This run uses the ASAP7 PDK with modified .lib files. The gates' delay, capacitance and power values were changed, so the results differ from those of the original ASAP7. The other PDK files (.lef, .gds, wire RC) are unchanged.

$ cat config.mk
export PLATFORM = asap7
export DESIGN_NAME = router_reg
export DESIGN_NICKNAME = d
export VERILOG_FILES = /design/src/rtl/router_reg.sv
export SDC_FILE = /design/constraint.sdc
export NUM_CORES = 1
export LEC_CHECK = 0
export ABC_CLOCK_PERIOD_IN_PS = 430
export BUFFER_PORTS_ARGS = -buffer_cell BUFx2_ASAP7_75t_R
export CORE_MARGIN = 1
export CORE_UTILIZATION = 50
export CORNER = WC
export DETAILED_ROUTE_END_ITERATION = 8
export PLACE_DENSITY = 0.76
export SKIP_LAST_GASP = 1
export SLEW_MARGIN = 20
export SYNTH_ARGS = -nofsm -noshare
export SYNTH_HDL_FRONTEND = slang
export SYNTH_SLANG_ARGS = --single-unit
export WC_NLDM_LIB_FILES = /design/modified/asap7sc7p5t_AO_RVT_SS_nldm_211120.lib /design/modified/asap7sc7p5t_INVBUF_RVT_SS_nldm_220122.lib /design/modified/asap7sc7p5t_OA_RVT_SS_nldm_211120.lib /design/modified/asap7sc7p5t_SIMPLE_RVT_SS_nldm_211120.lib /design/modified/asap7sc7p5t_SEQ_RVT_SS_nldm_220123.lib
$ cat constraint.sdc
# times in ps, capacitances in fF
create_clock -name clock -period 430 [get_ports clock]
set_clock_uncertainty 15 [all_clocks]
set_input_delay 43 -clock clock [delete_from_list [all_inputs] [get_ports clock]]
set_output_delay 43 -clock clock [all_outputs]
set_load 1 [all_outputs]
$ cat src/rtl/router_reg.sv
// ---------------------------------------------------------------------------
// router_reg
// Datapath register stage of the 1x3 router. It sits directly behind the
// router control FSM and uses the FSM's one-hot state decodes to:
//   - latch the header byte (address field in [1:0], length above it);
//   - sequence header and payload bytes onto dout toward the destination FIFOs;
//   - hold a byte that arrives while the selected FIFO is full, and replay it
//     once the FSM reaches load_after_full;
//   - keep a running XOR parity over header and payload and compare it with
//     the trailing parity byte of the packet.
//
// Ports
//   clock         in   system clock, all state updates on the rising edge
//   resetn        in   asynchronous active-low reset
//   pkt_valid     in   source byte valid (low on the trailing parity byte)
//   data_in       in   source byte [DATA_WIDTH-1:0]
//   fifo_full     in   selected destination FIFO is full
//   detect_add    in   FSM in decode_addr
//   lfd_state     in   FSM in load_first_data
//   ld_state      in   FSM in load_data
//   laf_state     in   FSM in load_after_full
//   full_state    in   FSM in fifo_full_state
//   rst_int_reg   in   FSM in check_parity_error
//   parity_done   out  parity byte of the packet captured/forwarded
//   low_pkt_valid out  pkt_valid has fallen within the current packet
//   err           out  parity mismatch of the last completed packet
//   dout          out  byte toward the destination FIFO [DATA_WIDTH-1:0]
//
// All outputs come straight from registers; there is no combinational path
// from data_in to any output.
// ---------------------------------------------------------------------------
module router_reg #(
    parameter int DATA_WIDTH = 8
) (
    input  logic                  clock,
    input  logic                  resetn,
    input  logic                  pkt_valid,
    input  logic [DATA_WIDTH-1:0] data_in,
    input  logic                  fifo_full,
    input  logic                  detect_add,
    input  logic                  lfd_state,
    input  logic                  ld_state,
    input  logic                  laf_state,
    input  logic                  full_state,
    input  logic                  rst_int_reg,
    output logic                  parity_done,
    output logic                  low_pkt_valid,
    output logic                  err,
    output logic [DATA_WIDTH-1:0] dout
);

    logic [DATA_WIDTH-1:0] r_dout;
    logic [DATA_WIDTH-1:0] r_header;
    logic [DATA_WIDTH-1:0] r_hold;
    logic [DATA_WIDTH-1:0] r_int_parity;
    logic [DATA_WIDTH-1:0] r_pkt_parity;
    logic                  r_parity_done;
    logic                  r_low_pkt_valid;
    logic                  r_err;

    // Address 3 does not exist on a 1x3 router, so such a header is ignored.
    logic w_hdr_load;
    // Parity byte is the only load_data byte with pkt_valid low.
    logic w_parity_byte;
    // A payload byte that contributes to the running parity. Bytes diverted
    // into r_hold are counted here, not again when replayed from r_hold.
    logic w_payload_xor;
    logic w_pdone_set;

    assign w_hdr_load    = detect_add && pkt_valid && (data_in[1:0] != 2'b11);
    assign w_parity_byte = ld_state && !pkt_valid;
    assign w_payload_xor = ld_state && pkt_valid && !full_state;
    assign w_pdone_set   = (ld_state && !fifo_full && !pkt_valid) ||
                           (laf_state && r_low_pkt_valid && !r_parity_done);

    // Header register
    always_ff @(posedge clock or negedge resetn) begin
        if (!resetn) begin
            r_header <= '0;
        end else if (w_hdr_load) begin
            r_header <= data_in;
        end
    end

    // Output byte and full-FIFO holding register
    always_ff @(posedge clock or negedge resetn) begin
        if (!resetn) begin
            r_dout <= '0;
            r_hold <= '0;
        end else if (lfd_state) begin
            r_dout <= r_header;
        end else if (ld_state && !fifo_full) begin
            r_dout <= data_in;
        end else if (ld_state && fifo_full) begin
            r_hold <= data_in;
        end else if (laf_state) begin
            r_dout <= r_hold;
        end
    end

    // Running parity over header and payload
    always_ff @(posedge clock or negedge resetn) begin
        if (!resetn) begin
            r_int_parity <= '0;
        end else if (detect_add) begin
            r_int_parity <= '0;
        end else if (lfd_state) begin
            r_int_parity <= r_int_parity ^ r_header;
        end else if (w_payload_xor) begin
            r_int_parity <= r_int_parity ^ data_in;
        end
    end

    // Trailing parity byte of the packet, captured even if the FIFO is full
    always_ff @(posedge clock or negedge resetn) begin
        if (!resetn) begin
            r_pkt_parity <= '0;
        end else if (detect_add) begin
            r_pkt_parity <= '0;
        end else if (w_parity_byte) begin
            r_pkt_parity <= data_in;
        end
    end

    // low_pkt_valid: set wins over clear
    always_ff @(posedge clock or negedge resetn) begin
        if (!resetn) begin
            r_low_pkt_valid <= 1'b0;
        end else if (w_parity_byte) begin
            r_low_pkt_valid <= 1'b1;
        end else if (rst_int_reg) begin
            r_low_pkt_valid <= 1'b0;
        end
    end

    // parity_done: sticky until the next decode_addr
    always_ff @(posedge clock or negedge resetn) begin
        if (!resetn) begin
            r_parity_done <= 1'b0;
        end else if (w_pdone_set) begin
            r_parity_done <= 1'b1;
        end else if (detect_add) begin
            r_parity_done <= 1'b0;
        end
    end

    // err: only re-evaluated in check_parity_error, otherwise held
    always_ff @(posedge clock or negedge resetn) begin
        if (!resetn) begin
            r_err <= 1'b0;
        end else if (rst_int_reg) begin
            r_err <= (r_int_parity != r_pkt_parity);
        end
    end

    assign dout          = r_dout;
    assign parity_done   = r_parity_done;
    assign low_pkt_valid = r_low_pkt_valid;
    assign err           = r_err;

endmodule
$ cat asap7_excerpts/config.mk
# From asap7/config.mk (excerpt)
# The design's config.mk overrides what is set with ?=.
export DONT_USE_CELLS          = *x1p*_ASAP7* *xp*_ASAP7*
export DONT_USE_CELLS          += SDF* ICG*
export IO_PLACER_H             ?= M4
export IO_PLACER_V             ?= M5
export PLACE_DENSITY ?= 0.60
export MIN_ROUTING_LAYER       ?= M2
export MIN_CLK_ROUTING_LAYER   ?= M4
export MAX_ROUTING_LAYER       ?= M7
$ cat asap7_excerpts/tech.lef
# From asap7/lef/asap7_tech_1x_201209.lef (excerpt)
LAYER M1
  TYPE ROUTING ;
  DIRECTION VERTICAL ;
  PITCH 0.036 ;
  WIDTH 0.018 ;
END M1
LAYER M2
  TYPE ROUTING ;
  DIRECTION HORIZONTAL ;
  WIDTH 0.018 ;
  PITCH 0.045 0.036 ;
END M2
LAYER M3
  TYPE ROUTING ;
  DIRECTION VERTICAL ;
  PITCH 0.036 ;
  WIDTH 0.018 ;
END M3
LAYER M4
  TYPE ROUTING ;
  DIRECTION HORIZONTAL ;
  PITCH 0.048 ;
  WIDTH 0.024 ;
END M4
LAYER M5
  TYPE ROUTING ;
  DIRECTION VERTICAL ;
  PITCH 0.048 ;
  WIDTH 0.024 ;
END M5
LAYER M6
  TYPE ROUTING ;
  DIRECTION HORIZONTAL ;
  PITCH 0.064 ;
  WIDTH 0.032 ;
END M6
LAYER M7
  TYPE ROUTING ;
  DIRECTION VERTICAL ;
  PITCH 0.064 ;
  WIDTH 0.032 ;
  TYPE ROUTING ;
  DIRECTION VERTICAL ;
END M7
# From asap7/lef/asap7sc7p5t_28_R_1x_220121a.lef (excerpt)
SITE asap7sc7p5t
  CLASS CORE ;
  SIZE 0.054 BY 0.270 ;
END asap7sc7p5t
$ cat asap7_excerpts/setRC.tcl
# From asap7/setRC.tcl (excerpt)
# Resistance in kohm and capacitance in fF, per um of wire. Final timing uses extracted values instead.
set_layer_rc -layer M2 -resistance 4.62311E-02 -capacitance 1.84542E-01
set_layer_rc -layer M3 -resistance 3.63251E-02 -capacitance 1.53955E-01
set_layer_rc -layer M4 -resistance 2.03083E-02 -capacitance 1.89434E-01
set_layer_rc -layer M5 -resistance 1.93005E-02 -capacitance 1.71593E-01
set_layer_rc -layer M6 -resistance 1.18619E-02 -capacitance 1.76146E-01
set_layer_rc -layer M7 -resistance 1.25311E-02 -capacitance 1.47030E-01
set_wire_rc -signal -resistance 3.23151E-02 -capacitance 1.73323E-01
set_wire_rc -clock -resistance 5.13971E-02 -capacitance 1.44549E-01
$ cat asap7_excerpts/modified/cells.lib
/* Modified .lib (not the original ASAP7 values) */
/* An excerpt, not the whole library; the values are the modified ones that the flow read. Cells:
   for some kinds of gate, the type with the most total area after synthesis (run 1). It also covers
   part of the worst setup path after layout (run 1). Delay tables are given for some arcs of that
   path, cut to the rows and columns near its slews and loads. Of an arc's conditions, only those
   that set its delay on the path are kept. Further tables are examples, with their first few index
   points only. All files have the units and conditions of the first. Other cells, attributes and
   tables are omitted. */
/* /design/modified/asap7sc7p5t_AO_RVT_SS_nldm_211120.lib (modified) */
library (asap7sc7p5t_AO_RVT_SS_nldm_211120) {
  delay_model : table_lookup;
  capacitive_load_unit (1,ff);
  leakage_power_unit : "1pW";
  time_unit : "1ps";
  voltage_unit : "1V";
  nom_voltage : 0.63;
  lu_table_template (delay_template_7x7_x1) {
    variable_1 : input_net_transition;
    variable_2 : total_output_net_capacitance;
  }
  power_lut_template (power_template_7x7_x1) {
    variable_1 : input_transition_time;
    variable_2 : total_output_net_capacitance;
  }
  cell (AO21x1_ASAP7_75t_R) {
    area : 0.08748;
    leakage_power () {
      value : 2281.67;
    }
    pin (Y) {
      direction : output;
      function : "(A1 * A2) + (B)";
      timing () {
        related_pin : "A1";
        timing_sense : positive_unate;
        timing_type : combinational;
        cell_rise (delay_template_7x7_x1) {
          index_1 ("5, 10, 20");
          index_2 ("0.72, 1.44");
          values ( \
            "20.8508, 25.2878", \
            "21.9178, 26.3574", \
            "23.9816, 28.3921" \
          );
        }
      }
      internal_power () {
        related_pin : "B";
        when : "(!A1 * !A2)";
        rise_power (power_template_7x7_x1) {
          index_1 ("5, 10");
          index_2 ("0.72, 1.44");
          values ( \
            "0.125502, 0.12962", \
            "0.121867, 0.126143" \
          );
        }
      }
    }
    pin (A1) {
      direction : input;
      capacitance : 0.493926;
      rise_capacitance : 0.493926;
      fall_capacitance : 0.486778;
    }
    pin (A2) {
      direction : input;
      capacitance : 0.507122;
      rise_capacitance : 0.506893;
      fall_capacitance : 0.507122;
    }
    pin (B) {
      direction : input;
      capacitance : 0.507975;
      rise_capacitance : 0.504327;
      fall_capacitance : 0.507975;
    }
  }
}
/* /design/modified/asap7sc7p5t_INVBUF_RVT_SS_nldm_220122.lib (modified) */
library (asap7sc7p5t_INVBUF_RVT_SS_nldm_211120) {
  lu_table_template (delay_template_7x7_x1) {
    variable_1 : input_net_transition;
    variable_2 : total_output_net_capacitance;
  }
  cell (BUFx2_ASAP7_75t_R) {
    area : 0.0729;
    leakage_power () {
      value : 3149.45;
    }
    pin (Y) {
      direction : output;
      function : "A";
      timing () {
        related_pin : "A";
        timing_sense : positive_unate;
        timing_type : combinational;
        cell_rise (delay_template_7x7_x1) {
          index_1 ("5, 10, 20");
          index_2 ("1.44, 2.88, 5.76");
          values ( \
            "25.6275, 31.19, 41.3337", \
            "27.6194, 33.2069, 43.2461", \
            "31.3918, 36.9289, 47.0819" \
          );
        }
      }
    }
    pin (A) {
      direction : input;
      capacitance : 0.643255;
      rise_capacitance : 0.643255;
      fall_capacitance : 0.643096;
    }
  }
  cell (INVx1_ASAP7_75t_R) {
    area : 0.04374;
    leakage_power () {
      value : 792.017;
    }
    pin (Y) {
      direction : output;
      function : "!A";
      timing () {
        related_pin : "A";
        timing_sense : negative_unate;
        timing_type : combinational;
        cell_rise (delay_template_7x7_x1) {
          index_1 ("5, 10, 20");
          index_2 ("0.72, 1.44, 2.88");
          values ( \
            "9.43923, 13.8921, 22.6848", \
            "11.1202, 15.6038, 24.4065", \
            "14.4495, 19.0274, 27.8498" \
          );
        }
      }
    }
    pin (A) {
      direction : input;
      capacitance : 0.758183;
      rise_capacitance : 0.758183;
      fall_capacitance : 0.757327;
    }
  }
}
/* /design/modified/asap7sc7p5t_OA_RVT_SS_nldm_211120.lib (modified) */
library (asap7sc7p5t_OA_RVT_SS_nldm_211120) {
  lu_table_template (delay_template_7x7_x1) {
    variable_1 : input_net_transition;
    variable_2 : total_output_net_capacitance;
  }
  cell (OA211x2_ASAP7_75t_R) {
    area : 0.11664;
    leakage_power () {
      value : 3367.08;
    }
    pin (Y) {
      direction : output;
      function : "(A1 * B * C) + (A2 * B * C)";
    }
    pin (A1) {
      direction : input;
      capacitance : 0.434417;
      rise_capacitance : 0.432052;
      fall_capacitance : 0.434417;
    }
    pin (A2) {
      direction : input;
      capacitance : 0.462147;
      rise_capacitance : 0.462147;
      fall_capacitance : 0.461715;
    }
    pin (B) {
      direction : input;
      capacitance : 0.350344;
      rise_capacitance : 0.350344;
      fall_capacitance : 0.345538;
    }
    pin (C) {
      direction : input;
      capacitance : 0.36015;
      rise_capacitance : 0.36015;
      fall_capacitance : 0.353538;
    }
  }
  cell (OA21x2_ASAP7_75t_R) {
    area : 0.10206;
    pin (Y) {
      direction : output;
      function : "(A1 * B) + (A2 * B)";
      timing () {
        related_pin : "B";
        timing_sense : positive_unate;
        timing_type : combinational;
        when : "(A1 * !A2)";
        cell_fall (delay_template_7x7_x1) {
          index_1 ("20, 40, 80");
          index_2 ("1.44, 2.88");
          values ( \
            "27.95, 32.0817", \
            "34.3328, 38.5037", \
            "43.7263, 48.1491" \
          );
        }
      }
    }
    pin (A1) {
      direction : input;
      capacitance : 0.492485;
      rise_capacitance : 0.487998;
      fall_capacitance : 0.492485;
    }
    pin (A2) {
      direction : input;
      capacitance : 0.521207;
      rise_capacitance : 0.521207;
      fall_capacitance : 0.520459;
    }
    pin (B) {
      direction : input;
      capacitance : 0.510344;
      rise_capacitance : 0.510344;
      fall_capacitance : 0.504525;
    }
  }
}
/* /design/modified/asap7sc7p5t_SIMPLE_RVT_SS_nldm_211120.lib (modified) */
library (asap7sc7p5t_SIMPLE_RVT_SS_nldm_211120) {
  lu_table_template (delay_template_7x7_x1) {
    variable_1 : input_net_transition;
    variable_2 : total_output_net_capacitance;
  }
  power_lut_template (power_template_7x7_x1) {
    variable_1 : input_transition_time;
    variable_2 : total_output_net_capacitance;
  }
  cell (AND2x4_ASAP7_75t_R) {
    area : 0.1458;
    leakage_power () {
      value : 6594.7;
    }
    pin (Y) {
      direction : output;
      function : "(A * B)";
      timing () {
        related_pin : "A";
        timing_sense : positive_unate;
        timing_type : combinational;
        cell_rise (delay_template_7x7_x1) {
          index_1 ("5, 10, 20");
          index_2 ("2.88, 5.76");
          values ( \
            "37.5269, 45.2412", \
            "39.4661, 47.1599", \
            "43.0242, 50.7133" \
          );
        }
      }
    }
    pin (A) {
      direction : input;
      capacitance : 1.33394;
      rise_capacitance : 1.33394;
      fall_capacitance : 1.30657;
    }
    pin (B) {
      direction : input;
      capacitance : 1.28082;
      rise_capacitance : 1.28007;
      fall_capacitance : 1.28082;
    }
  }
  cell (NAND2x1_ASAP7_75t_R) {
    area : 0.08748;
    leakage_power () {
      value : 2080.6;
    }
    pin (Y) {
      direction : output;
      function : "(!A) + (!B)";
      timing () {
        related_pin : "A";
        timing_sense : negative_unate;
        timing_type : combinational;
        cell_rise (delay_template_7x7_x1) {
          index_1 ("5, 10");
          index_2 ("0.72, 1.44");
          values ( \
            "16.9077, 22.269", \
            "18.7649, 24.1722" \
          );
        }
      }
      internal_power () {
        related_pin : "B";
        rise_power (power_template_7x7_x1) {
          index_1 ("5, 10, 20");
          index_2 ("0.72, 1.44");
          values ( \
            "0.184252, 0.190016", \
            "0.176685, 0.183901", \
            "0.170809, 0.174702" \
          );
        }
      }
    }
    pin (A) {
      direction : input;
      capacitance : 1.20237;
      rise_capacitance : 1.20237;
      fall_capacitance : 1.16015;
    }
    pin (B) {
      direction : input;
      capacitance : 1.20178;
      rise_capacitance : 1.20166;
      fall_capacitance : 1.20178;
    }
  }
  cell (NOR2x1_ASAP7_75t_R) {
    area : 0.08748;
    leakage_power () {
      value : 2556.28;
    }
    pin (Y) {
      direction : output;
      function : "(!A * !B)";
      timing () {
        related_pin : "A";
        timing_sense : negative_unate;
        timing_type : combinational;
        cell_rise (delay_template_7x7_x1) {
          index_1 ("5, 10");
          index_2 ("0.72, 1.44");
          values ( \
            "10.0402, 13.3883", \
            "11.2153, 14.5882" \
          );
        }
      }
    }
    pin (A) {
      direction : input;
      capacitance : 0.930803;
      rise_capacitance : 0.903961;
      fall_capacitance : 0.930803;
    }
    pin (B) {
      direction : input;
      capacitance : 0.946097;
      rise_capacitance : 0.946097;
      fall_capacitance : 0.944392;
    }
  }
  cell (OR2x2_ASAP7_75t_R) {
    area : 0.08748;
    leakage_power () {
      value : 2249.83;
    }
    pin (Y) {
      direction : output;
      function : "(A) + (B)";
    }
    pin (A) {
      direction : input;
      capacitance : 0.600753;
      rise_capacitance : 0.590097;
      fall_capacitance : 0.600753;
    }
    pin (B) {
      direction : input;
      capacitance : 0.618263;
      rise_capacitance : 0.618263;
      fall_capacitance : 0.616985;
    }
  }
  cell (OR4x1_ASAP7_75t_R) {
    area : 0.10206;
    pin (Y) {
      direction : output;
      function : "(A) + (B) + (C) + (D)";
      timing () {
        related_pin : "D";
        timing_sense : positive_unate;
        timing_type : combinational;
        cell_fall (delay_template_7x7_x1) {
          index_1 ("10, 20, 40");
          index_2 ("0.72, 1.44, 2.88");
          values ( \
            "64.8593, 71.9262, 83.2362", \
            "66.8696, 73.9456, 85.2522", \
            "70.4388, 77.5232, 88.8208" \
          );
        }
      }
    }
    pin (A) {
      direction : input;
      capacitance : 0.703565;
      rise_capacitance : 0.703565;
      fall_capacitance : 0.699986;
    }
    pin (B) {
      direction : input;
      capacitance : 0.647548;
      rise_capacitance : 0.639421;
      fall_capacitance : 0.647548;
    }
    pin (C) {
      direction : input;
      capacitance : 0.642433;
      rise_capacitance : 0.632393;
      fall_capacitance : 0.642433;
    }
    pin (D) {
      direction : input;
      capacitance : 0.666681;
      rise_capacitance : 0.65442;
      fall_capacitance : 0.666681;
    }
  }
  cell (OR5x1_ASAP7_75t_R) {
    area : 0.11664;
    pin (Y) {
      direction : output;
      function : "(A) + (B) + (C) + (D) + (E)";
      timing () {
        related_pin : "E";
        timing_sense : positive_unate;
        timing_type : combinational;
        cell_fall (delay_template_7x7_x1) {
          index_1 ("5, 10, 20, 40");
          index_2 ("0.72, 1.44");
          values ( \
            "79.1159, 87.0577", \
            "80.4182, 88.3634", \
            "82.559, 90.4901", \
            "86.0123, 93.9392" \
          );
        }
      }
    }
    pin (A) {
      direction : input;
      capacitance : 0.613484;
      rise_capacitance : 0.613484;
      fall_capacitance : 0.61084;
    }
    pin (B) {
      direction : input;
      capacitance : 0.552119;
      rise_capacitance : 0.544199;
      fall_capacitance : 0.552119;
    }
    pin (C) {
      direction : input;
      capacitance : 0.550156;
      rise_capacitance : 0.539847;
      fall_capacitance : 0.550156;
    }
    pin (D) {
      direction : input;
      capacitance : 0.551782;
      rise_capacitance : 0.539638;
      fall_capacitance : 0.551782;
    }
    pin (E) {
      direction : input;
      capacitance : 0.599021;
      rise_capacitance : 0.585621;
      fall_capacitance : 0.599021;
    }
  }
  cell (TIEHIx1_ASAP7_75t_R) {
    area : 0.04374;
    leakage_power () {
      value : 1.77178;
    }
    pin (H) {
      direction : output;
      function : "1";
    }
  }
  cell (XOR2x1_ASAP7_75t_R) {
    area : 0.17496;
    leakage_power () {
      value : 3834.13;
    }
    pin (Y) {
      direction : output;
      function : "(A * !B) + (!A * B)";
    }
    pin (A) {
      direction : input;
      capacitance : 1.44981;
      rise_capacitance : 1.44981;
      fall_capacitance : 1.43301;
    }
    pin (B) {
      direction : input;
      capacitance : 1.45773;
      rise_capacitance : 1.45773;
      fall_capacitance : 1.40994;
    }
  }
  cell (XOR2x2_ASAP7_75t_R) {
    area : 0.16038;
    pin (Y) {
      direction : output;
      function : "(A * !B) + (!A * B)";
      timing () {
        related_pin : "B";
        timing_sense : positive_unate;
        timing_type : combinational;
        when : "!A";
        cell_fall (delay_template_7x7_x1) {
          index_1 ("20, 40, 80");
          index_2 ("1.44, 2.88, 5.76");
          values ( \
            "48.171, 54.2953, 64.196", \
            "53.7, 59.8402, 69.7374", \
            "63.2289, 69.481, 79.4963" \
          );
        }
      }
    }
    pin (A) {
      direction : input;
      capacitance : 0.872673;
      rise_capacitance : 0.807012;
      fall_capacitance : 0.872673;
    }
    pin (B) {
      direction : input;
      capacitance : 0.928191;
      rise_capacitance : 0.928191;
      fall_capacitance : 0.919947;
    }
  }
}
/* /design/modified/asap7sc7p5t_SEQ_RVT_SS_nldm_220123.lib (modified) */
library (asap7sc7p5t_SEQ_RVT_SS_nldm_220123) {
  lu_table_template (delay_template_7x7) {
    variable_1 : input_net_transition;
    variable_2 : total_output_net_capacitance;
  }
  power_lut_template (passive_power_template_7x1) {
    variable_1 : input_transition_time;
  }
  cell (DFFASRHQNx1_ASAP7_75t_R) {
    area : 0.37908;
    leakage_power () {
      value : 6006.59;
    }
    pin (QN) {
      direction : output;
      function : "IQN";
      timing () {
        related_pin : "CLK";
        timing_sense : non_unate;
        timing_type : rising_edge;
        cell_fall (delay_template_7x7) {
          index_1 ("40, 80");
          index_2 ("1.44, 2.88, 5.76");
          values ( \
            "105.198, 119.837, 140.984", \
            "116.582, 131.222, 152.391" \
          );
        }
      }
    }
    pin (CLK) {
      direction : input;
      capacitance : 0.412283;
      rise_capacitance : 0.412283;
      fall_capacitance : 0.411726;
      internal_power () {
        when : "(!D * !RESETN * !SETN * !QN)";
        rise_power (passive_power_template_7x1) {
          index_1 ("5, 10");
          values ( \
            "0.333261, 0.330793" \
          );
        }
      }
    }
    pin (D) {
      direction : input;
      capacitance : 0.50142;
      rise_capacitance : 0.50142;
      fall_capacitance : 0.495608;
    }
    pin (RESETN) {
      direction : input;
      capacitance : 0.668824;
      rise_capacitance : 0.668824;
      fall_capacitance : 0.666013;
    }
    pin (SETN) {
      direction : input;
      capacitance : 0.975089;
      rise_capacitance : 0.975089;
      fall_capacitance : 0.974605;
    }
    ff (IQN,IQNN) {
      clear : "!SETN";
      clocked_on : "CLK";
      next_state : "!D";
      preset : "!RESETN";
    }
  }
}
# results with the modified .lib
* After elaboration in Yosys (flattened, before gate mapping) *
Index checks and enable logic that the tools add are counted.

operators by class
  reduce and logical (&&, ||, !) cells = 22
  bitwise operators = 4
  equality and inequality tests = 3
  muxes and demuxes = 13

operators with widths
  cell                                  number
  2-to-1 mux 8 bit                      9
  bitwise XOR 8 bit                     2
  logical AND 1 bit                     10
  != test 8 bit                         1
  nonzero test 2 bit                    3
  nonzero test 3 bit                    2
  logical NOT 1 bit                     4
  2-to-1 mux 1 bit                      4
  != test 3 bit, second input constant  1
  AND reduction 3 bit                   1
  != test 2 bit, second input constant  1
  inverter 1 bit                        2
  AND reduction 2 bit                   1
  logical OR 1 bit                      1

word-level totals
  bits of input ports = 18
  logic and storage cells = 50
  register bits = 43
  output and inout bits = 11

* Logic depth before layout (Yosys ltp) *
Gate-level depths: netlist (run 1).

  word-level depth = 5
  mapped depth = 6
  mapped depth without buffers = 5

* Least setup slack after synthesis (run 1) *
OpenSTA, ideal clock, no wires.

  path type = register to register
  start point = register r_int_parity[5]
  end point = register r_err (netlist: err)
  setup time = 11.9 ps
  required time = 403.1 ps
  slack = 70.8 ps
  arrival = 332.3 ps
  cell stages (with the launch flop) = 6
  period minus slack after synthesis = 359.2 ps
  path buffers = 0
  cell sequence = DFFASRHQNx1 XNOR2x2 NAND2x1 OR5x1 OR4x1 OA21x2

between the ends
  cells in the longest elaborated chain, start to end = 1

ends and longest elaborated chain
  item                      RTL line  text
  start: declaration        55        logic [DATA_WIDTH-1:0] r_int_parity;
  start signal: assignment  108       r_int_parity <= r_int_parity ^ r_header;
  start signal: assignment  110       r_int_parity <= r_int_parity ^ data_in;
  != test 8 bit             152       r_err <= (r_int_parity != r_pkt_parity);
  end signal: assignment    152
  end: declaration          59        logic r_err;

Every way passes these cells.
A chain may end at the register's enable or synchronous reset.

* Worst setup path in the final report (run 1) *
  start point = register r_int_parity[1]
  end point = register r_err (netlist: err)

The elaborated chain is that of the path after synthesis.

* The excerpt's cells in the synthesized netlist (run 1) *
cells by type
  cell type                      number  area of all instances (µm²)
  DFFASRHQNx1                    43      16.300
  AO21x1                         31      2.712
  NAND2x1                        27      2.362
  OA211x2                        17      1.983
  XOR2x1                         8       1.400
  AND2x4                         9       1.312
  NOR2x1                         14      1.225
  XOR2x2                         7       1.123
  BUFx2                          13      0.948
  OR2x2                          8       0.700
  INVx1                          15      0.656
  OA21x2                         3       0.306
  OR5x1                          1       0.117
  OR4x1                          1       0.102
  TIEHIx1                        1       0.044
  types not in the excerpt (13)  25      3.310
  total                          223     34.598

* Slew, load and delay along the final worst setup path (run 1) *
Extracted parasitics: loads include the wires, and delays are computed at the effective capacitance, not at the whole load.

launch
  path type = register to register
  launch clock arrival = 85.2 ps

arc by arc
  cell type    timing arc  transitions  input wire delay (ps)  slew at the input (ps)  output load (fF)  cell delay (ps)
  DFFASRHQNx1  CLK->QN     rise->fall   0.0                    55.5                    2.92              124.4
  XOR2x2       B->Y        fall->fall   0.2                    62.5                    0.82              56.4
  OR5x1        E->Y        fall->fall   0.1                    17.9                    0.71              82.0
  OR4x1        D->Y        fall->fall   0.1                    28.5                    0.66              67.8
  OA21x2       B->Y        fall->fall   0.1                    23.8                    0.73              27.1

end of the path
  arrival = 443.3 ps
  required time = 501.2 ps
  slack = 57.9 ps

# results with the modified .lib
==> results.tsv, run 1 <==
stage	metric	value	unit
routing	drt pass-1 iters	4	
critical_path	Cell Chain, Critical Path	XOR2x2, OR5x1, OR4x1, OA21x2	
status	outcome	finished, final reports clean	
timing	final worst-path cycle share	0.865	
cts	Hold-fix buffers, CTS	21	
cts	CTS H-tree depth	2	
synthesis	Seq cells post-synth	43	
layout	# fillers	374	
cts	Post-CTS Setup Inserts	0	
cts	worst-skew pair later-pin latency	87	ps
layout	nets	327	
routing	WL/cell	1.65	um
placement	GPL Wtd Cong	0.549	
critical_path	startpoint types	register	
floorplanning	total core area	66.9	sq um
layout	ratio of cells with drive above 1 in the final layout	0.359	
cts	Clk pin slew, worst setup/hold paths	56	ps
synthesis	cell with the most instances after synthesis	DFFASRHQNx1	
power	total power draw	0.287	mW
power	Sw Ratio	0.246	
synthesis	simple-gate share of the synthesized area	0.188	
timing	Slew Limit Headroom	0.464	
floorplanning	Die X	10.3	um
power	Comb pwr share	0.307	
routing	vias after detailed routing	2269	
grt	total grt overflow	0	
synthesis	top cells by count, synth	DFFASRHQNx1, AO21x1, NAND2x1	
timing	f_max	2690	MHz
power	Flop pwr share	0.530	
power	Worst VDD drop	0.00177	V
timing	final setup vio count	0	
critical_path	Worst Setup End Kind	register	
synthesis	Synth top area share	0.471	
synthesis	XOR/XNOR share of the synthesized area	0.0775	
floorplanning	Initial Util	0.517	
critical_path	CP Data Required Time	501	ps
synthesis	Mapped Area	34.6	sq um
cts	Sink Count	43	
timing	Pins Over Slew Limit	0	
timing	minimum clock period	372	ps
cts	CTS resizes	0	
synthesis	post-synthesis adder-cell area fraction	0	
power	clock share of power	0.163	
synthesis	Avg Cell Area, Syn	0.155	sq um
layout	Area Growth Syn to Fin	19.0	%
min_path	Hold Path Class	primary input to register	
critical_path	Max stage delay on crit path	124	ps
floorplanning	num rows	30	
timing	Slew @ Worst Pin	172	ps
grt	vias in the first global route	2116	
power	cell-internal power	0.216	mW
critical_path	slowest CP cell	DFFASRHQNx1	
power	P_sw	0.0706	mW
synthesis	top post-synthesis cells by area	DFFASRHQNx1, AO21x1, NAND2x1	
flow_run	maxcap violations	0	
routing	vias per cell	6.15	
floorplanning	DIE AREA	106	sq um
routing	antenna-violating nets left	0	
routing	drt initial violations	26	
placement	Post-DP HPWL	436	um
grt	first-pass GRT wire length	1.01	mm
floorplanning	Die H	10.3	um
synthesis	dominant cell type by area after synthesis	DFFASRHQNx1	
critical_path	WP data arrival	443	ps
routing	final WL	610	um
critical_path	CP bufs+invs	0	
cts	TritonCTS buffer count	5	
critical_path	Setup CP Type	register to register	
synthesis	post-synthesis sequential area ratio	0.471	
placement	PortBufs	28	
synthesis	synthesized instance count	223	
synthesis	async set-or-reset flop fraction in the synthesized netlist	1.00	
floorplanning	num ports	29	
power	pwr/cell area	6980	mW/mm^2
synthesis	Synth Flop Type	DFFASRHQNx1	
power	Static Leak	531	nW
cts	Root Driver	BUFx2	
timing	setup TNS	0	ps
critical_path	crit path max fanout	2	
cts	Clock Tree Buf Depth	2	
critical_path	largest delay contributor family on the critical path	simple AND/OR/NAND/NOR gates	
grt	pin count of the biggest net entering global routing	32	
grt	total track usage	0.0731	
timing	RSZ-0062 raised after global routing	no	
routing	DRC viols	0	
timing	Hold Vio Cnt, Final	0	
synthesis	compound-gate portion of the synthesized area	0.196	
synthesis	largest family of logic cells by synthesized area	compound AO/OA/AOI/OAI gates	
synthesis	distinct cell type count after synthesis	28	
cts	TritonCTS clock tree	built	
layout	# diodes	0	
synthesis	warnings from Yosys	1	
[registers in the layout, indices dropped and copies added, names as in the netlist]
name / flops
err: 1
parity_done: 1
low_pkt_valid: 1
r_hold: 8
r_int_parity: 8
r_pkt_parity: 8
r_header: 8
dout: 8
[cell usage in the layout, fill, tap and decap left out, types with 2 or more instances in the layout]
master,n
BUFx2,58
DFFASRHQNx1,43
TIEHIx1,43
AO21x1,31
NAND2x1,27
OA211x2,17
INVx1,16
NOR2x1,14
AND2x4,9
OAI22x1,8
OR2x2,8
XOR2x1,8
XOR2x2,7
OA21x2,3
OAI21x1,3
BUFx3,2
[layout make-up]
| cell class | instances | area, sq um | area share |
|---|---|---|---|
| Multi-Input combinational cell | 145 | 16.0 | 0.388 |
| Inverter | 16 | 0.729 | 0.0177 |
| Clock buffer | 6 | 0.481 | 0.0117 |
| Timing Repair Buffer | 55 | 4.04 | 0.0981 |
| Sequential cell | 43 | 16.3 | 0.396 |
| Tie cell | 43 | 1.88 | 0.0457 |
| Clock inverter | 1 | 0.0437 | 0.00106 |
| Tap cell | 60 | 1.75 | 0.0425 |
[metrics by stage]
stage / instances / worst slack, ps / hold WS (ps) / cell area, sq um / util
2_1_floorplan: 265 / 70.8 / -1.10 / 36.4 / -
3_3_place_gp: 340 / 57.7 / 43.9 / 39.1 / 0.584
3_5_place_dp: 340 / 54.3 / 44.6 / 39.1 / 0.584
4_1_cts: 368 / 58.6 / 0.00606 / 41.1 / 0.614
5_1_grt: 369 / 51.5 / 0.313 / 41.2 / 0.615
6_report: 369 / 57.9 / 5.54 / 41.2 / 0.615
[cell families (layout without fill, tap and decap cells)]
group / Yosys count / after routing
flip-flops: 43 / 43
other: 1 / 43
XOR/XNOR: 16 / 16
buffers and inverters: 34 / 78
AO/OA/AOI/OAI: 64 / 64
AND/OR/NAND/NOR: 65 / 65
[layer usage]
| metal | wire (um) | global-route usage | vias up |
|---|---|---|---|
| M7 | 0 | 0 | - |
| M6 | 0 | 0 | 0 |
| M5 | 21 | 0.0245 | 0 |
| M4 | 52 | 0.0191 | 20 |
| M3 | 322 | 0.157 | 136 |
| M2 | 212 | 0.154 | 1265 |
| M1 | - | - | 848 |
[power groups by stage]
stage | combinational, mW | clock [mW] | sequential (mW)
6_report | 0.0884 | 0.0468 | 0.152
5_1_grt | 0.0918 | 0.0502 | 0.153
4_1_cts | 0.0883 | 0.0478 | 0.152
3_5_place_dp | 0.0842 | 0 | 0.156
3_3_place_gp | 0.0838 | 0 | 0.156
2_1_floorplan | 0.0707 | 0 | 0.154
[final timing paths]
check / depth (start not counted) / start / to / slack, ps
max in group asynchronous: 4 / resetn / r_header[1]$_DFFE_PN0P_ / 323
min in group asynchronous: 4 / resetn / r_pkt_parity[2]$_DFFE_PN0P_ / 12
min reg2reg: 1 / dout[4]$_DFFE_PN0P_ / dout[4]$_DFFE_PN0P_ / 68
max: 4 / r_int_parity[1]$_DFFE_PN0P_ / err$_DFFE_PN0P_ / 58
max reg2reg: 4 / r_int_parity[1]$_DFFE_PN0P_ / err$_DFFE_PN0P_ / 58
min: 3 / pkt_valid / r_header[0]$_DFFE_PN0P_ / 6
[tightest hold or removal path: stages]
cell and delay, ps:
BUFx2 28, NAND2x1 30, OA21x2 39
Power figures use the tool's default switching activity.
==> run 2: changes to the inputs <==
PLACE_DENSITY = 0.73   (was 0.76)
# results with the modified .lib
==> results.tsv, run 2 (same netlist as run 1, synthesis figures left out) <==
stage	metric	value	unit	change
grt	first-pass GRT wire length	1.03	mm	was 1.01 mm
timing	setup TNS	0	ps	unchanged
critical_path	reg2reg end	err$_DFFE_PN0P_		unchanged
critical_path	Setup CP Type	register to register		unchanged
floorplanning	Die H	10.3	um	unchanged
cts	Clk pin slew, worst setup/hold paths	59	ps	was 56 ps
critical_path	WP data arrival	440	ps	was 443 ps
critical_path	Worst Setup End Kind	register		unchanged
routing	final WL	632	um	was 610 um
flow_run	maxcap violations	0		unchanged
critical_path	startpoint types	register		unchanged
timing	Slew Limit Headroom	0.428		was 0.464
cts	Sink Count	43		unchanged
cts	CTS H-tree depth	2		unchanged
routing	drt initial violations	30		was 26
critical_path	R2R Setup Slk	59	ps	was 58 ps
placement	PortBufs	28		unchanged
grt	vias in the first global route	2155		was 2,116
timing	Hold Vio Cnt, Final	0		unchanged
min_path	Hold Path Class	primary input to register		unchanged
critical_path	crit path max fanout	2		unchanged
critical_path	slowest CP cell	DFFASRHQNx1		unchanged
floorplanning	Initial Util	0.517		unchanged
power	cell-internal power	0.215	mW	was 0.216 mW
cts	Root Driver	BUFx2		unchanged
grt	total track usage	0.0766		was 0.0731
timing	Slew @ Worst Pin	183	ps	was 172 ps
critical_path	Max stage delay on crit path	118	ps	was 124 ps
timing	f_max	2690	MHz	about the same
power	pwr/cell area	6910	mW/mm^2	was 6980 mW/mm^2
floorplanning	num ports	29		unchanged
critical_path	largest delay contributor family on the critical path	simple AND/OR/NAND/NOR gates		unchanged
min_path	end of the worst hold path	r_header[1]$_DFFE_PN0P_		was r_header[0]$_DFFE_PN0P_
power	total power draw	0.286	mW	was 0.287 mW
grt	pin count of the biggest net entering global routing	26		was 32
grt	total grt overflow	0		unchanged
min_path	hold path startpoint	pkt_valid		unchanged
min_path	Hold Crit Depth	3		unchanged
power	Comb pwr share	0.311		was 0.307
layout	commonest non-fill, non-tap cell in the layout	BUFx2		unchanged
layout	commonest non-fill, non-tap cells in the layout	BUFx2, DFFASRHQNx1, TIEHIx1		unchanged
floorplanning	num rows	30		unchanged
layout	# diodes	0		unchanged
power	Flop pwr share	0.533		was 0.530
layout	Reg area	16.3	sq um	unchanged
timing	final worst-path cycle share	0.864		was 0.865
floorplanning	Die X	10.3	um	unchanged
floorplanning	DIE AREA	106	sq um	unchanged
cts	TritonCTS clock tree	built		unchanged
cts	worst-skew pair later-pin latency	87	ps	about the same
routing	vias after detailed routing	2257		was 2,269
cts	Clock Tree Buf Depth	2		unchanged
cts	CTS resizes	0		unchanged
routing	WL/cell	1.70	um	was 1.65 um
cts	Post-CTS Setup Inserts	0		unchanged
floorplanning	total core area	66.9	sq um	unchanged
critical_path	Cell Chain, Critical Path	XOR2x2, OR5x1, OR4x1, OA21x2		unchanged
routing	antenna-violating nets left	0		unchanged
power	Sw Ratio	0.248		was 0.246
power	clock share of power	0.156		was 0.163
layout	area occupied by multi-input gates	16.0	sq um	unchanged
timing	minimum clock period	371	ps	was 372 ps
routing	drt pass-1 iters	3		was 4
power	P_sw	0.0710	mW	was 0.0706 mW
layout	Area Growth Syn to Fin	19.6	%	was 19.0%
routing	DRC viols	0		unchanged
routing	vias per cell	6.07		was 6.15
power	Worst VDD drop	0.00170	V	was 0.00177 V
cts	TritonCTS buffer count	5		unchanged
placement	Post-DP HPWL	455	um	was 436 um
power	Static Leak	534	nW	was 531 nW
cts	Hold-fix buffers, CTS	22		was 21
critical_path	CP bufs+invs	0		unchanged
placement	GPL Wtd Cong	0.515		was 0.549
critical_path	CP Data Required Time	498	ps	was 501 ps
layout	# fillers	398		was 374
status	outcome	finished, final reports clean		unchanged
layout	nets	330		was 327
timing	RSZ-0062 raised after global routing	no		unchanged
timing	final setup vio count	0		unchanged
layout	ratio of cells with drive above 1 in the final layout	0.369		was 0.359
timing	Pins Over Slew Limit	0		unchanged
critical_path	path depth of the worst reg2reg path	4		unchanged
critical_path	worst r2r src	r_pkt_parity[1]$_DFFE_PN0P_		was r_int_parity[1]$_DFFE_PN0P_
run 2: metal layers:
| layer | routed length, um | track usage | vias to the layer above |
|---|---|---|---|
| M3 | 332 | 0.158 | 134 |
| M1 | - | - | 853 |
| M7 | 0 | 0 | - |
| M4 | 57 | 0.0236 | 20 |
| M5 | 19 | 0.0238 | 0 |
| M6 | 0 | 0 | 0 |
| M2 | 222 | 0.167 | 1250 |
run 2: worst max-delay path by stage:
stage                               end  cells past startpoint                   startpoint
floorplan               err$_DFFE_PN0P_                      5  r_int_parity[5]$_DFFE_PN0P_
global placement    dout[1]$_DFFE_PN0P_                      4                     ld_state
detailed placement  dout[6]$_DFFE_PN0P_                      4                     ld_state
CTS                     err$_DFFE_PN0P_                      4  r_pkt_parity[1]$_DFFE_PN0P_
global route            err$_DFFE_PN0P_                      4  r_pkt_parity[1]$_DFFE_PN0P_
finish                  err$_DFFE_PN0P_                      4  r_pkt_parity[1]$_DFFE_PN0P_
run 2: metrics by stage:
stage	cell area, sq um	worst slack [ps]	hold slack [ps]	instances	util
after floorplan	36.4	70.8	-1.10	265	-
after global placement	39.1	53.4	53.0	340	0.584
after detailed placement	39.1	49.2	53.5	340	0.584
after CTS	41.2	57.5	1.00	369	0.615
after global routing	41.4	48.6	0.475	372	0.619
final	41.4	58.6	4.78	372	0.619
run 2: power by group through the flow:
stage	Clock [mW]	Combinational (mW)	Sequential, mW
final	0.0446	0.0891	0.153
after global routing	0.0477	0.0926	0.154
after CTS	0.0457	0.0888	0.153
after detailed placement	0	0.0846	0.156
after global placement	0	0.0839	0.156
after floorplan	0	0.0707	0.154
run 2: tightest hold or removal path: stages:
cell     delay [ps]
BUFx2            29
NAND2x1          32
OA21x2           39
run 2: final cells by class:
class | instances | share of cell area
Tie cell | 43 | 0.0454
Timing Repair Buffer | 58 | 0.103
Sequential cell | 43 | 0.394
Tap cell | 60 | 0.0423
Multi-Input combinational cell | 145 | 0.386
Clock buffer | 6 | 0.0106
Inverter | 16 | 0.0176
Clock inverter | 1 | 0.00141
==> run 3: changes to the inputs <==
ABC_CLOCK_PERIOD_IN_PS = 320   (was 430)
PLACE_DENSITY = 0.76   (was 0.73)
clock period = 320 ps   (was 430 ps; I/O delays follow)
# results with the modified .lib
==> results.tsv, run 3 (same netlist as run 1, synthesis figures left out) <==
stage	metric	value	unit	change
grt	pin count of the biggest net entering global routing	44		was 26
layout	commonest non-fill, non-tap cell in the layout	BUFx2		unchanged
routing	drt initial violations	26		was 30
floorplanning	total core area	66.9	sq um	unchanged
critical_path	CP bufs+invs	0		unchanged
layout	commonest non-fill, non-tap cells in the layout	BUFx2, DFFASRHQNx1, TIEHIx1		unchanged
layout	final core occ	0.654		was 0.619
timing	Worst Slack Setup Final	-35.0	ps	was 58.6 ps
layout	ratio of cells with drive above 1 in the final layout	0.424		was 0.369
floorplanning	DIE AREA	106	sq um	unchanged
layout	final cell count without fillers	402		was 372
routing	vias per cell	5.88		was 6.07
cts	Root Driver	BUFx2		unchanged
critical_path	Worst Setup End Kind	register		unchanged
flow_run	maxcap violations	0		unchanged
cts	Clock Tree Buf Depth	2		unchanged
floorplanning	num rows	30		unchanged
placement	placed cells	369		was 340
floorplanning	Die H	10.3	um	unchanged
timing	Pins Over Slew Limit	0		unchanged
layout	# fillers	378		was 398
timing	minimum clock period	355	ps	was 371 ps
critical_path	largest delay contributor family on the critical path	simple AND/OR/NAND/NOR gates		unchanged
grt	total grt overflow	0		unchanged
cts	worst-skew pair later-pin latency	87	ps	about the same
timing	final setup vio count	1		was 0
timing	Hold Vio Cnt, Final	0		unchanged
cts	TritonCTS clock tree	built		unchanged
power	Static Leak	597	nW	was 534 nW
routing	final WL	644	um	was 632 um
critical_path	crit path max fanout	2		unchanged
critical_path	slowest CP cell	DFFASRHQNx1		unchanged
status	outcome	finished, violations left		was finished, final reports clean
floorplanning	Die X	10.3	um	unchanged
placement	Post-DP HPWL	450	um	was 455 um
critical_path	Max stage delay on crit path	113	ps	was 118 ps
power	Worst VDD drop	0.00247	V	was 0.00170 V
timing	f_max	2820	MHz	was 2690 MHz
timing	Slew Limit Headroom	0.495		was 0.428
placement	pre-CTS setup slack	-30.7	ps	was 49.2 ps
timing	Slew @ Worst Pin	161	ps	was 183 ps
placement	PortBufs	28		unchanged
grt	vias in the first global route	2243		was 2,155
power	pwr/cell area	9090	mW/mm^2	was 6910 mW/mm^2
cts	TritonCTS buffer count	5		unchanged
layout	# diodes	0		unchanged
critical_path	Cell Chain, Critical Path	XOR2x2, OR5x1, OR4x1, OA21x2		unchanged
critical_path	WP data arrival	426	ps	was 440 ps
placement	GPL Wtd Cong	0.534		was 0.515
critical_path	Setup CP Type	register to register		unchanged
floorplanning	Initial Util	0.517		unchanged
critical_path	CP Data Required Time	391	ps	was 498 ps
timing	final worst-path cycle share	1.11		was 0.864
routing	WL/cell	1.60	um	was 1.70 um
routing	drt pass-1 iters	2		was 3
layout	Area Growth Syn to Fin	26.5	%	was 19.6%
routing	DRC viols	0		unchanged
cts	CTS H-tree depth	2		unchanged
routing	antenna-violating nets left	0		unchanged
floorplanning	num ports	29		unchanged
layout	nets	361		was 330
grt	first-pass GRT wire length	1.04	mm	was 1.03 mm
timing	RSZ-0062 raised after global routing	yes		was no
status	failing checks	negative setup slack		
critical_path	startpoint types	register		unchanged
cts	Sink Count	43		unchanged
routing	vias after detailed routing	2362		was 2,257
min_path	Hold Path Class	primary input to register		unchanged
cts	Clk pin slew, worst setup/hold paths	56	ps	was 59 ps
grt	total track usage	0.0762		was 0.0766
cts	CTS resizes	0		unchanged
## run 3: changes by cell type in the layout (fill, tap and decap cells not counted), sizes merged
cell,before,now
BUF,64,95
INV,17,16
## run 3: what timing repair did
item,CTS,global route
hold endpoints to repair,76,1
setup endpoints to repair,1,2
pin swaps,0,2
setup buffers,1,2
hold buffers,23,1
## run 3: metrics by stage
stage | power (mW) | setup TNS (ps) | instance area [sq um] | hold slack [ps]
2_1_floorplan | 0.302 | -32.8 | 36.4 | -12.1
3_3_place_gp | 0.335 | -296 | 41.3 | 41.0
3_5_place_dp | 0.336 | -302 | 41.3 | 42.9
4_1_cts | 0.397 | -32.0 | 43.5 | 2.24
5_1_grt | 0.407 | -41.5 | 43.8 | 1.76
6_report | 0.398 | -35.0 | 43.8 | 4.97
## run 3: routing by layer
| metal | GRT usage | vias up | wire length [um] |
|---|---|---|---|
| M3 | 0.166 | 117 | 345 |
| M2 | 0.157 | 1307 | 229 |
| M7 | 0 | - | 0 |
| M5 | 0.0238 | 0 | 19 |
| M6 | 0 | 0 | 0 |
| M1 | - | 917 | - |
| M4 | 0.0210 | 21 | 49 |
## run 3: path summary, 6_finish.rpt
path / startpoint / end / slack [ps] / cells past startpoint
worst max register to register: r_int_parity[1]$_DFFE_PN0P_ / err$_DFFE_PN0P_ / -35 / 4
min in group asynchronous: resetn / low_pkt_valid$_DFFE_PN0P_ / 9 / 4
worst min-delay path: data_in[7] / r_pkt_parity[7]$_DFFE_PN0P_ / 5 / 3
worst min register to register: dout[5]$_DFFE_PN0P_ / dout[5]$_DFFE_PN0P_ / 68 / 1
max in group asynchronous: resetn / dout[0]$_DFFE_PN0P_ / 229 / 4
worst max-delay path: r_int_parity[1]$_DFFE_PN0P_ / err$_DFFE_PN0P_ / -35 / 4
## run 3: cell type report
type | instances | area [sq um] | area share
repair buffers | 89 | 6.69 | 0.153
inverters | 16 | 0.729 | 0.0167
clock buffers | 6 | 0.437 | 0.0100
tie cells | 43 | 1.88 | 0.0430
flip-flops and latches | 43 | 16.3 | 0.373
well taps | 60 | 1.75 | 0.0400
multi-input cells | 145 | 16.0 | 0.365
## run 3: report_power, final
group / switching [mW] / total [mW] / internal [mW]
clock network: 0.0365 / 0.0587 / 0.0222
registers: 0.0131 / 0.202 / 0.189
logic: 0.0482 / 0.137 / 0.0885
total: 0.0977 / 0.398 / 0.299
## run 3: tightest hold or removal path, stage by stage
cell and delay, ps:
BUFx2 24, BUFx2 38, OA211x2 46
